## src/rtl/serial_subtractor_pkg.sv

```systemverilog
// ---------------------------------------------------------------------------
// sub_pkg
// Shared definitions for the bit-serial subtractor:
//   - FSM state encoding (IDLE / SHIFT / DONE)
//   - full-subtractor truth equations as reusable functions
// ---------------------------------------------------------------------------
package sub_pkg;

   typedef enum logic [1:0] {
      ST_IDLE  = 2'd0,
      ST_SHIFT = 2'd1,
      ST_DONE  = 2'd2
   } state_t;

   // Difference bit of x - y - br.
   function automatic logic diff_bit(input logic x, input logic y, input logic br);
      diff_bit = x ^ y ^ br;
   endfunction

   // Borrow out of x - y - br: borrow when y is set and x is clear, or when
   // x and y are equal and a borrow is already pending.
   function automatic logic borrow_bit(input logic x, input logic y, input logic br);
      borrow_bit = (~x & y) | (~(x ^ y) & br);
   endfunction

endpackage

```

## src/rtl/full_sub_bit.sv

```systemverilog
// ---------------------------------------------------------------------------
// full_sub_bit
// Combinational one-bit full subtractor: {bo, d} = x - y - br.
// Ports:
//   x   in  minuend bit
//   y   in  subtrahend bit
//   br  in  borrow in
//   d   out difference bit
//   bo  out borrow out
// ---------------------------------------------------------------------------
module full_sub_bit
   import sub_pkg::*;
(
   input  logic x,
   input  logic y,
   input  logic br,
   output logic d,
   output logic bo
);

   assign d  = diff_bit(x, y, br);
   assign bo = borrow_bit(x, y, br);

endmodule

```

## src/rtl/serial_subtractor.sv

```systemverilog
// ---------------------------------------------------------------------------
// serial_subtractor
// Bit-serial WIDTH-bit subtractor computing a - b - bin, LSB first, one bit
// per clock through a single full-subtractor cell and a registered borrow.
// Ports:
//   clk    in  clock, rising edge
//   rst    in  asynchronous active-high reset
//   start  in  launch request, sampled only in IDLE
//   a, b   in  operands, captured when start is accepted
//   bin    in  borrow-in, captured when start is accepted
//   busy   out high while bits are being processed
//   done   out one-cycle pulse when diff/bout/ovf are fresh
//   diff   out result modulo 2^WIDTH, held until the next completion
//   bout   out final borrow out (unsigned a < b + bin)
//   ovf    out signed two's-complement overflow
// ---------------------------------------------------------------------------
module serial_subtractor
   import sub_pkg::*;
#(
   parameter int WIDTH = 8
) (
   input  logic             clk,
   input  logic             rst,
   input  logic             start,
   input  logic [WIDTH-1:0] a,
   input  logic [WIDTH-1:0] b,
   input  logic             bin,
   output logic             busy,
   output logic             done,
   output logic [WIDTH-1:0] diff,
   output logic             bout,
   output logic             ovf
);

   localparam int CNT_W = $clog2(WIDTH + 1);
   localparam logic [CNT_W-1:0] LAST_BIT = CNT_W'(WIDTH - 1);

   state_t           r_state;
   state_t           w_state_next;

   logic [WIDTH-1:0] r_a_sh;
   logic [WIDTH-1:0] r_b_sh;
   logic [WIDTH-1:0] r_res_sh;
   logic             r_borrow;
   logic [CNT_W-1:0] r_cnt;
   logic             r_a_msb;
   logic             r_b_msb;

   logic [WIDTH-1:0] r_diff;
   logic             r_bout;
   logic             r_ovf;

   logic             w_d;
   logic             w_bo;
   logic             w_last;
   logic [WIDTH-1:0] w_res_next;
   logic [WIDTH-1:0] w_a_shr;
   logic [WIDTH-1:0] w_b_shr;

   full_sub_bit u_cell (
      .x  (r_a_sh[0]),
      .y  (r_b_sh[0]),
      .br (r_borrow),
      .d  (w_d),
      .bo (w_bo)
   );

   // A one-bit operand has nothing above bit 0, so the shift paths
   // degenerate to the new bit (result) or zero (operands).
   generate
      if (WIDTH == 1) begin : g_w1
         assign w_res_next = w_d;
         assign w_a_shr    = '0;
         assign w_b_shr    = '0;
      end else begin : g_wn
         assign w_res_next = {w_d, r_res_sh[WIDTH-1:1]};
         assign w_a_shr    = {1'b0, r_a_sh[WIDTH-1:1]};
         assign w_b_shr    = {1'b0, r_b_sh[WIDTH-1:1]};
      end
   endgenerate

   assign w_last = (r_cnt == LAST_BIT);

   // State register
   always_ff @(posedge clk or posedge rst) begin
      if (rst) begin
         r_state <= ST_IDLE;
      end else begin
         r_state <= w_state_next;
      end
   end

   // Next-state logic
   always_comb begin
      w_state_next = r_state;
      case (r_state)
         ST_IDLE: begin
            if (start) begin
               w_state_next = ST_SHIFT;
            end
         end
         ST_SHIFT: begin
            if (w_last) begin
               w_state_next = ST_DONE;
            end
         end
         ST_DONE: begin
            w_state_next = ST_IDLE;
         end
         default: begin
            w_state_next = ST_IDLE;
         end
      endcase
   end

   // Datapath: operand capture, serial shift and result commit
   always_ff @(posedge clk or posedge rst) begin
      if (rst) begin
         r_a_sh   <= '0;
         r_b_sh   <= '0;
         r_res_sh <= '0;
         r_borrow <= 1'b0;
         r_cnt    <= '0;
         r_a_msb  <= 1'b0;
         r_b_msb  <= 1'b0;
         r_diff   <= '0;
         r_bout   <= 1'b0;
         r_ovf    <= 1'b0;
      end else begin
         case (r_state)
            ST_IDLE: begin
               if (start) begin
                  r_a_sh   <= a;
                  r_b_sh   <= b;
                  r_res_sh <= '0;
                  r_borrow <= bin;
                  r_cnt    <= '0;
                  // Sign bits are kept aside because the operand registers
                  // are consumed by the shift before the overflow decision.
                  r_a_msb  <= a[WIDTH-1];
                  r_b_msb  <= b[WIDTH-1];
               end
            end
            ST_SHIFT: begin
               r_res_sh <= w_res_next;
               r_a_sh   <= w_a_shr;
               r_b_sh   <= w_b_shr;
               r_borrow <= w_bo;
               r_cnt    <= r_cnt + CNT_W'(1);
               if (w_last) begin
                  // w_d is the result MSB on the final bit.
                  r_diff <= w_res_next;
                  r_bout <= w_bo;
                  r_ovf  <= (r_a_msb != r_b_msb) && (w_d != r_a_msb);
               end
            end
            default: begin
            end
         endcase
      end
   end

   assign busy = (r_state == ST_SHIFT);
   assign done = (r_state == ST_DONE);
   assign diff = r_diff;
   assign bout = r_bout;
   assign ovf  = r_ovf;

endmodule

```

## config.mk

```make
export PLATFORM = asap7
export DESIGN_NAME = serial_subtractor
export DESIGN_NICKNAME = d
export VERILOG_FILES = /design/src/rtl/serial_subtractor_pkg.sv /design/src/rtl/full_sub_bit.sv /design/src/rtl/serial_subtractor.sv
export SDC_FILE = /design/constraint.sdc
export NUM_CORES = 1
export LEC_CHECK = 0
export BUFFER_PORTS_ARGS = -buffer_cell BUFx3_ASAP7_75t_R
export CORE_UTILIZATION = 40
export CORNER = BC
export DETAILED_ROUTE_END_ITERATION = 12
export HOLD_SLACK_MARGIN = 15.0
export PLACE_DENSITY = 0.67
export SLEW_MARGIN = 20
export SYNTH_ARGS = -nofsm -noshare
export SYNTH_HDL_FRONTEND = slang
export SYNTH_SLANG_ARGS = --single-unit
```

## constraint.sdc

```tcl
# times in ps, capacitances in fF
create_clock -name clk -period 226 [get_ports clk]
set_clock_uncertainty 10 [all_clocks]
set_input_delay 67.8 -clock clk [delete_from_list [all_inputs] [get_ports clk]]
set_output_delay 67.8 -clock clk [all_outputs]
set_load 5 [all_outputs]
```

# Word level (Yosys, flattened, before mapping)
# Index checks and enable logic that the tools add are counted.
[op_classes] shifts=0 n_lt_le_gt_ge=0 n_mux=13 n_bitwise=7 eq_ne=7 reduce_logical=7 multipliers=0 div=0 add_sub_neg=1
[ops] op="8-bit case mux with 2 select lines" n=3
[ops] op="8-bit two-way mux" n=3
[ops] op="4-bit case mux with 2 select lines" n=1
[ops] op="2-bit AND reduction" n=4
[ops] op="4-bit by 1-bit adder with 4-bit output, second input constant" n=1
[ops] op="4-bit by 3-bit == test with 1-bit output, second input constant" n=1
[ops] op="2-bit two-way mux" n=2
[ops] op="4-bit two-way mux" n=1
[ops] op="2-bit case mux with 2 select lines" n=1
[ops] op="1-bit AND" n=2
[ops] op="2-bit by 1-bit == test with 1-bit output, second input constant" n=1
[ops] op="2-bit == test, second input constant" n=1
[ops] op="2-bit logical NOT" n=1
[ops] op="1-bit inequality test" n=2
[ops] op="2-bit by 1-bit inequality test with 1-bit output, second input constant" n=1
[ops] op="2-bit inequality test, second input constant" n=1
[ops] op="1-bit inverter" n=2
[ops] op="1-bit case mux with 2 select lines" n=1
[ops] op="2-bit nonzero test" n=1
[ops] op="1-bit XOR" n=2
[ops] op="1-bit logical AND" n=1
[ops] op="1-bit two-way mux" n=1
[ops] op="1-bit OR" n=1
[totals] wordCells=46 out_inout_bits=12 ram_bits=0 latchBits=0 n_memories=0 mem_bits_ro=0 reg_bits=43

# Depth between registers and ports, before layout
# Gate-level depths: netlist (run 1).
[logic_depth] ltp_word=5 mapped_depth=6 mapped_depth_nobuf=5

# Modules after synthesis
# Synthesis (run 1) repeated with hierarchy kept, for this count alone.
[unflattened] hier_cells=200 area_unflattened_um2=30.195
[modules_own_cells] module="serial_subtractor" seq_area_each_um2=15.921 instances=1 cells_each=197 area_each_um2=29.845
[modules_own_cells] module="full_sub_bit" seq_area_each_um2=0.000 instances=1 cells_each=3 area_each_um2=0.350

# Least setup slack after synthesis (run 1)
# No wires, ideal clock.
[synth_timing] path_kind="reg2out" from="register r_state[0]" to="output port busy" slack_ps=15.6 n_path_buf=1 arrival_time_ps=132.6 required_ps=148.2 path_stages_with_launch=5 path_cell_list="DFFASRHQNx1 -> INVx1 -> NAND2x2 -> INVx4 -> BUFx3"
[synth_between] elab_chain_cells=1
[synth_lines] element="from (decl)" line_no="serial_subtractor.sv:38" rtl="state_t r_state;"
[synth_lines] element="from (signal assigned)" line_no="serial_subtractor.sv:89" rtl="r_state <= w_state_next;"
[synth_lines] element="2-bit by 1-bit == test with 1-bit output" line_no="serial_subtractor.sv:163" rtl="assign busy = (r_state == ST_SHIFT);"
[synth_lines] element="to (decl)" line_no="serial_subtractor.sv:28" rtl="output logic busy,"
# Every way passes these cells.

# Worst setup path after layout (run 1)
[layout_timing] from="register r_state[1]" to="output port done"
[layout_between] elab_chain_cells=1
[layout_lines] element="2-bit == test" line_no="serial_subtractor.sv:164" rtl="assign done = (r_state == ST_DONE);"
[layout_lines] element="to (decl)" line_no="serial_subtractor.sv:29" rtl="output logic done,"
# Every way passes these cells.

==> metrics, run 1 <==
area of the mapped netlist=about 30 um^2; largest net degree at the start of global routing=43; register area share after synthesis=53.5%; fin. max-slew vios=0; starting density of the core=about two fifths; Required @ worst endpoint=between 100 and 150 ps; DRT antenna net count=0; clock share of power=12.0%; VDD IR-drop max=~0.0089 V; Placer Congestion=about 0.5; Yosys cell types=28; critical path peak fanout=4; setup TNS=0 ps; 1st-iter DRT viols=between 50 and 60; clock sinks=42; power per standard cell area=around 42000 nW/um^2; DIE WIDTH=about 11 um; total power=about 1.6 mW; Final nets=296; Worst R2R Setup Slack=around 30 ps; drt total wl=between 400 and 500 um; worst hold endpoint=r_a_msb; R2R depth=6; CTS Buf Count=5; xor and xnor area share after synthesis=0%; CP Class=reg2out; Leak=approximately 17 nW; IO Pins=32; Rows=31; CTS Hold Bufs=0; DR pass1 iterations=3; Syn Area/Cell=~0.15 um^2; hold_sp=a[7]; die area=113 um^2; Setup violations, final=0; DR vias=just under 2000; status=finished, final reports clean; number of max-cap violations=0; Seq pwr share=approximately 37%; Seq. cell area=between 15 and 20 um^2; post-synthesis simple-gate area fraction=11.9%; Crit. End Element=output pin; CP Launch Type=flip-flop; synthesized flop and latch total=42; Worst Path Arrival=about 150 ps; TritonCTS clock tree=done; fraction of layout cells with a size suffix above 1=between 30 and 40%; yosys warns=1; reg-to-reg startpoint=r_b_sh[0]; adder-cell share of the synthesized area=less than 1%; Hold Crit Depth=2; RR Endpoint=ovf; Final HPWL DP=~360 um; Logic pwr share=51.4%; Final min period=around 220 ps; first-pass GRT wire length=859 um; post-layout util=around half; DRC Markers=0; IO buf count=31; Area Overhead vs Synth=25.1%; sw frac=38.0%; RSZ-0062 raised after global routing=yes; Post-Synthesis Cells=about 190; internal power=~0.97 mW; Die Ht=between 10 and 15 um; worst hold-check path type=in2reg; NetSw=0.593 mW; Slew @ Worst Pin=slightly above 100 ps; Worst Setup SP=r_state[1]; mean routed wirelength per cell=1.47 um; vias in the first global route=slightly below 2000; fill count=around 400; max_slew headroom=68.1%; maximum clock path buffer count=2; Overflow after GRT=0; GRT Util Overall=~6%; final hold vios=0; CORE AREA=between 70 and 80 um^2; Peak Freq=roughly 4500 MHz; routed vias/inst=a little under 6; clock root buffer=BUFx2; H-tree levels=2; Final period util=99.0%; worst skew pair latency=between 40 and 50 ps; Clk pin slew, worst setup/hold paths=29 ps; n_diodes=0; main combinational cell family by area after synthesis=compound AO/OA/AOI/OAI gates; post-synthesis compound-gate area fraction=approximately a quarter; area of the multi-input gates=between 10 and 15 um^2
-- layout by cell type, fill, tap and decap left out, types with 4 or more instances in the layout --
cell type,count
OA21x2,14
AOI21x1,16
OAI22x1,6
AO21x1,4
OA211x2,16
INVx1,33
NAND2x1,13
BUFx2,5
DFFASRHQNx1,42
BUFx3,42
TIEHIx1,42
OR3x1,16
-- power by group through the flow --
stage / logic [mW] / registers, mW / clock network (mW)
floorplan: 0.662 / 0.573 / 0
global placement: 0.788 / 0.582 / 0
detailed placement: 0.794 / 0.582 / 0
CTS: 0.800 / 0.573 / 0.189
global route: 0.839 / 0.581 / 0.196
finish: 0.801 / 0.572 / 0.187
-- how the worst max path moves through the flow --
stage | cells after the start | end | slack (ps)
global placement | 6 | ovf | 36
detailed placement | 6 | ovf | 33
finish | 3 | done | 2
global route | 3 | done | -3
floorplan | 4 | busy | 16
CTS | 3 | done | 0.4
-- critical path, stage by stage (launching register included) --
cell	delay, ps
DFFASRHQNx1	60
INVx2	15
AND2x4	16
BUFx6f	13
-- cells by family after synthesis --
| kind of cell | Yosys count |
|---|---|
| AND/OR/NAND/NOR | 39 |
| buffers and inverters | 48 |
| other | 1 |
| AO/OA/AOI/OAI | 63 |
| adder cells (fa/ha/maj) | 1 |
| flip-flops | 42 |
-- cell type report --
cell class / instances / area share [%]
clock buffer: 7 / 2.23
clock inverter: 1 / 0.196
inverter: 37 / 4.74
multi-input combinational: 103 / 29.7
sequential: 42 / 42.7
tap: 62 / 4.85
tie: 42 / 4.93
timing repair buffer: 44 / 10.6
-- synth_stat cells --
| library cell | n | share of area [%] |
|---|---|---|
| INVx1 | 34 | 5.0 |
| DFFASRHQNx1 | 42 | 53 |
| AO221x2 | 1 | 0.54 |
| OA211x2 | 16 | 6.3 |
| AND2x2 | 3 | 0.88 |
| TIEHIx1 | 1 | 0.15 |
| BUFx6f | 1 | 0.49 |
| NAND2x2 | 1 | 0.49 |
| INVx6 | 1 | 0.39 |
| OAI22x1 | 6 | 2.9 |
| OAI21x1 | 3 | 1.2 |
| AO21x1 | 4 | 1.2 |
| BUFx12f | 1 | 0.88 |
| NAND2x1 | 13 | 3.8 |
| OR4x1 | 1 | 0.34 |
| AOI21x1 | 16 | 6.3 |
| BUFx3 | 1 | 0.29 |
| NOR2x1 | 1 | 0.29 |
| OR2x4 | 1 | 0.39 |
| FAx1 | 1 | 0.69 |
| AO32x1 | 3 | 1.2 |
| OA21x2 | 14 | 4.8 |
| BUFx2 | 8 | 2.0 |
| OR3x1 | 16 | 4.7 |
| INVx4 | 1 | 0.29 |
| INVx2 | 1 | 0.20 |
| OR4x2 | 1 | 0.39 |
| AND3x1 | 2 | 0.59 |
-- registers in the layout, summed over array words and instances, names as in the netlist --
signal,count
r_b_msb,1
r_cnt,4
r_b_sh,8
r_a_sh,8
r_a_msb,1
bout,1
ovf,1
r_borrow,1
r_state,2
diff,8
r_res_sh,7
-- what timing repair did --
item / 4_1_cts / 5_1_grt
pin swaps: 0 / 1
setup buffers: 2 / 0
resized for setup: 1 / 5
setup endpoints to repair: 2 / 2
-- per-layer routing --
metal	GRT usage (%)	wire (um)	share of wire, %	up-vias
M1	-	-	-	765
M2	12.7	190	38	1117
M3	11.8	252	51	85
M4	2.47	39	7.8	20
M5	1.74	16	3.2	0
M6	0	0	0	0
M7	0	0	0	-
-- metrics by stage --
stage          hold slack (ps)  setup slack (ps)  area (um^2)  std cells
2_1_floorplan             27.2              15.6         31.6        235
3_3_place_gp              28.6              36.2         36.0        328
3_5_place_dp              28.7              33.2         36.0        328
4_1_cts                   28.1             0.395         37.1        338
5_1_grt                   26.8             -3.14         37.3        338
6_report                  28.4              2.31         37.3        338
Note: power is estimated with default switching activity, not from simulation.
==> run 2, diff against run 1 <==
==> constraint.sdc (replaced) <==
# times in ps, capacitances in fF
create_clock -name clk -period 226 [get_ports clk]
set_clock_uncertainty 10 [all_clocks]
set_input_delay 33.9 -clock clk [delete_from_list [all_inputs] [get_ports clk]]
set_output_delay 33.9 -clock clk [all_outputs]
set_load 5 [all_outputs]
==> run 2 against run 1 <==
  * Register-to-register slack is essentially flat
  * Worst hold slack got worse by 11 ps
  * Wire length grew 6.0%
  * First-iteration DRC count down 11%
  * Combinational power shrank 2%
  * Global-route usage is 0.35 points higher
  * Largest cell class unchanged
  * Maximum frequency is 4.2% higher
  * Cell area is 2.0% higher
  * Via count up 3.4%
  * Count of clock-buffer cells in the layout is 1 lower
  * Critical path type unchanged
==> metrics, run 2 (synthesis results as in run 1) <==
power per standard cell area=about 39000 nW/um^2; 1st-iter DRT viols=47; H-tree levels=2; DR WL M3=roughly 280 um; final hold vios=0; vias in the first global route=2024; CP Launch Type=flip-flop; hold_sp=b[5]; setup TNS=0 ps; IO Pins=32; DRT antenna net count=0; Overflow after GRT=0; worst slack at placement=32.6 ps; fin. max-slew vios=0; Rows=31; Die Ht=approximately 11 um; starting density of the core=between 40% and 50%; IO buf count=31; RSZ-0062 raised after global routing=no; clock root buffer=BUFx2; Slew @ Worst Pin=just under 100 ps; commonest cells after routing, fill and taps aside=42 x DFFASRHQNx1, 42 x TIEHIx1, 40 x BUFx3; WL M2=about 190 um; largest net degree at the start of global routing=43; CP Class=reg2out; routed vias/inst=~5.8; critical path peak fanout=16; maximum clock path buffer count=2; worst hold-check path type=in2reg; Required @ worst endpoint=approximately 180 ps; Worst Path Arrival=between 150 and 200 ps; Final period util=roughly 95%; worst skew pair latency=approximately 41 ps; n_diodes=0; Worst Setup SP=r_state[1]; Final WS setup=~11 ps; WHS=roughly 18 ps; clock sinks=42; Crit. End Element=output pin; Placer Congestion=0.498; Peak Freq=between 4000 and 5000 MHz; number of max-cap violations=0; Final nets=~310; fraction of layout cells with a size suffix above 1=between 30 and 40%; Final HPWL DP=352 um; DIE WIDTH=~11 um; GRT Util Overall=just over 6%; Setup violations, final=0; total power=1.50 mW; reg-to-reg startpoint=r_b_sh[0]; drt total wl=528 um; fill count=387; first-pass GRT wire length=~900 um; Clk pin slew, worst setup/hold paths=30 ps; DR vias=2055; Leak=17.0 nW; VDD IR-drop max=between 0.009 and 0.01 V; Final min period=between 200 and 250 ps; DR pass1 iterations=4; max_slew headroom=around 69%; status=finished, final reports clean; DRC Markers=0; Area Overhead vs Synth=27.6%; M4 WL=~40 um; die area=between 100 and 150 um^2; CORE AREA=71.9 um^2; mean routed wirelength per cell=1.48 um; TritonCTS clock tree=done; CTS Buf Count=5
-- run 2: final timing paths --
check / end / slack [ps] / cells after the start
worst max-delay path: done / 11 / 4
worst min-delay path: r_b_sh[5] / 18 / 5
worst max register to register: ovf / 28 / 6
min in group asynchronous: diff[1] / 20 / 4
max in group asynchronous: r_b_sh[6] / 159 / 4
worst min register to register: r_a_sh[4] / 30 / 1
-- run 2: per-layer routing --
| layer | global-route usage, % | up-vias | part of all wire [%] |
|---|---|---|---|
| M1 | - | 801 | - |
| M2 | 12.8 | 1146 | 36 |
| M3 | 12.9 | 89 | 53 |
| M4 | 2.21 | 19 | 7.8 |
| M5 | 2.45 | 0 | 3.0 |
| M6 | 0 | 0 | 0 |
| M7 | 0 | - | 0 |
-- run 2: area by class of cell --
type	count	area [um^2]	share of cell area, %
multi-input cells	103	11.0	28.9
flip-flops and latches	42	15.9	41.9
clock inverters	2	0.160	0.422
clock buffers	6	0.437	1.15
repair buffers	62	5.10	13.4
inverters	37	1.75	4.60
well taps	62	1.81	4.76
tie cells	42	1.84	4.83
-- run 2: power breakdown --
| part | switching, mW | internal (mW) | total [mW] |
|---|---|---|---|
| Sequential | 0.105 | 0.470 | 0.575 |
| Combinational | 0.391 | 0.393 | 0.784 |
| Clock | 0.0942 | 0.0411 | 0.135 |
-- run 2: metrics by stage --
step                utilization (%)  cells  instance area, um^2
global placement               49.6    324                 35.6
global route                   52.9    356                 38.0
CTS                            52.8    355                 37.9
floorplan                         -    235                 31.6
detailed placement             49.6    324                 35.6
finish                         52.9    356                 38.0
-- run 2: what timing repair did --
action,in CTS,in global routing
resized for setup,0,0
hold endpoints to repair,61,1
hold buffers,21,1
setup buffers,2,0
setup endpoints to repair,1,0
-- run 2: worst max-delay path, stage by stage, from the launching register on --
cell and delay [ps]:
DFFASRHQNx1 53, INVx2 9, BUFx3 22, AND2x2 23
BUFx3 16
==> run 3, diff against run 2 <==
==> constraint.sdc (replaced) <==
# times in ps, capacitances in fF
create_clock -name clk -period 226 [get_ports clk]
set_clock_uncertainty 10 [all_clocks]
set_input_delay 45.2 -clock clk [delete_from_list [all_inputs] [get_ports clk]]
set_output_delay 45.2 -clock clk [all_outputs]
set_load 5 [all_outputs]
==> run 3 against run 2 <==
  * Sequential share of layout area rose by 1.3 points
  * Die area did not move
  * Critical path depth did not move
  * Combinational power barely moved
  * First-iteration DRC count rose by 26%
  * Non-clock buffer count fell by 20
  * Cell area fell by 3.0%
  * Count of clock-buffer cells in the layout rose by 2
  * Cell count fell by 5.6%
  * Critical endpoint unchanged
  * Largest power group unchanged
==> metrics, run 3 (synthesis results as in run 1) <==
worst hold endpoint=r_a_sh[0]; number of max-cap violations=0; first-pass GRT wire length=roughly 880 um; starting density of the core=approximately two fifths; CP Class=reg2out; VDD IR-drop max=roughly 0.0075 V; design area=36.9 um^2; Rows=31; final hold vios=0; Setup violations, final=0; IO buf count=31; Worst R2R Setup Slack=roughly 26 ps; Final WS setup=approximately 10 ps; DRC Markers=0; Worst Path Arrival=160 ps; commonest cells after routing, fill and taps aside=42 x DFFASRHQNx1, 42 x TIEHIx1, 39 x BUFx3; critical path cell sequence=INVx2 -> BUFx3 -> AND2x2 -> BUFx3; maximum clock path buffer count=2; 1st-iter DRT viols=59; IO Pins=32; M4 WL=45 um; Overflow after GRT=0; die area=113 um^2; RSZ-0062 raised after global routing=no; worst skew pair latency=39 ps; status=finished, final reports clean; Critical Path Most Common Cell=BUFx3; hold_sp=a[0]; Area Overhead vs Synth=23.7%; Clk pin slew, worst setup/hold paths=around 28 ps; fill count=about 370; total power=roughly 1.5 mW; CORE AREA=about 70 um^2; setup TNS=0 ps; Final min period=around 220 ps; CP Buf/Inv Count=3; Area after DPL=35.7 um^2; fraction of layout cells with a size suffix above 1=between 30% and 40%; TritonCTS clock tree=done; Final period util=95.4%; fin. max-slew vios=0; routed vias/inst=between 5 and 6; WL M2=approximately 180 um; power per standard cell area=roughly 41000 nW/um^2; n_diodes=0; critical path peak fanout=16; Worst path top cell family by delay=flip-flops; Slew @ Worst Pin=94.2 ps; DR vias=1939; drt total wl=497 um; DR pass1 iterations=3; reg-to-reg startpoint=r_state[1]; CP Launch Type=flip-flop; Die Ht=10.6 um; Crit. End Element=output pin; Final nets=just under 300; Final HPWL DP=around 350 um; Placer Congestion=0.494; mean routed wirelength per cell=about 1.5 um; R2R depth=5; DR WL M3=between 200 and 300 um; Peak Freq=4640 MHz; DRT antenna net count=0; RR Endpoint=r_borrow; CTS Buf Count=5; Required @ worst endpoint=~170 ps; DIE WIDTH=roughly 11 um; vias in the first global route=about 2000; worst slack at placement=37.2 ps; max_slew headroom=70.6%; clock sinks=42; largest net degree at the start of global routing=43; crit-path max cell delay=slightly below 50 ps; Worst path depth=4; clock root buffer=BUFx2; Leak=about 17 nW; slowest CP cell=DFFASRHQNx1; Hold Crit Depth=4; GRT Util Overall=under 10%; worst hold-check path type=in2reg; H-tree levels=2
-- run 3: layer usage --
layer,GRT usage (%),vias up,part of all wire [%]
M7,0,-,0
M6,0,0,0
M5,1.77,0,2.4
M4,2.76,17,9.1
M3,12.1,104,52
M2,12.8,1057,36
M1,-,761,-
-- run 3: worst max path at each step --
stage               to       start
5_1_grt           busy  r_state[0]
2_1_floorplan      ovf   r_b_sh[0]
4_1_cts           busy  r_state[0]
6_report          done  r_state[1]
3_3_place_gp   diff[1]    r_cnt[1]
3_5_place_dp      done  r_state[1]
-- run 3: layout make-up --
cell class / instances / area [um^2] / share of cell area, %
Multi-Input combinational cell: 103 / 11.0 / 29.8
Clock buffer: 8 / 0.846 / 2.29
Inverter: 37 / 1.75 / 4.75
Tie cell: 42 / 1.84 / 4.98
Timing Repair Buffer: 42 / 3.70 / 10.0
Tap cell: 62 / 1.81 / 4.91
Sequential cell: 42 / 15.9 / 43.2
-- run 3: what timing repair did --
action,CTS,global route
setup buffers,2,0
hold endpoints to repair,4,0
setup endpoints to repair,1,0
hold buffers,2,0
resized for setup,0,0
-- run 3: metrics by stage --
stage	hold WS (ps)	utilization [%]	instances
after floorplan	27.2	-	235
after global placement	28.5	49.7	324
after detailed placement	28.6	49.7	324
after CTS	15.7	51.3	336
after global routing	15.7	51.3	336
final	17.2	51.3	336
-- run 3: power breakdown --
part | internal [mW] | total [mW] | switching, mW | leakage [nW]
sequential | 0.470 | 0.575 | 0.105 | 4.86
combinational | 0.391 | 0.781 | 0.390 | 11.0
clock | 0.0852 | 0.172 | 0.0871 | 0.641
total | 0.946 | 1.53 | 0.582 | 16.5
-- run 3: worst register-to-register path, stage by stage, from the launching register on --
cell	delay (ps)
DFFASRHQNx1	49
BUFx3	19
BUFx3	17
OA21x2	34
OA211x2	49
AOI21x1	10
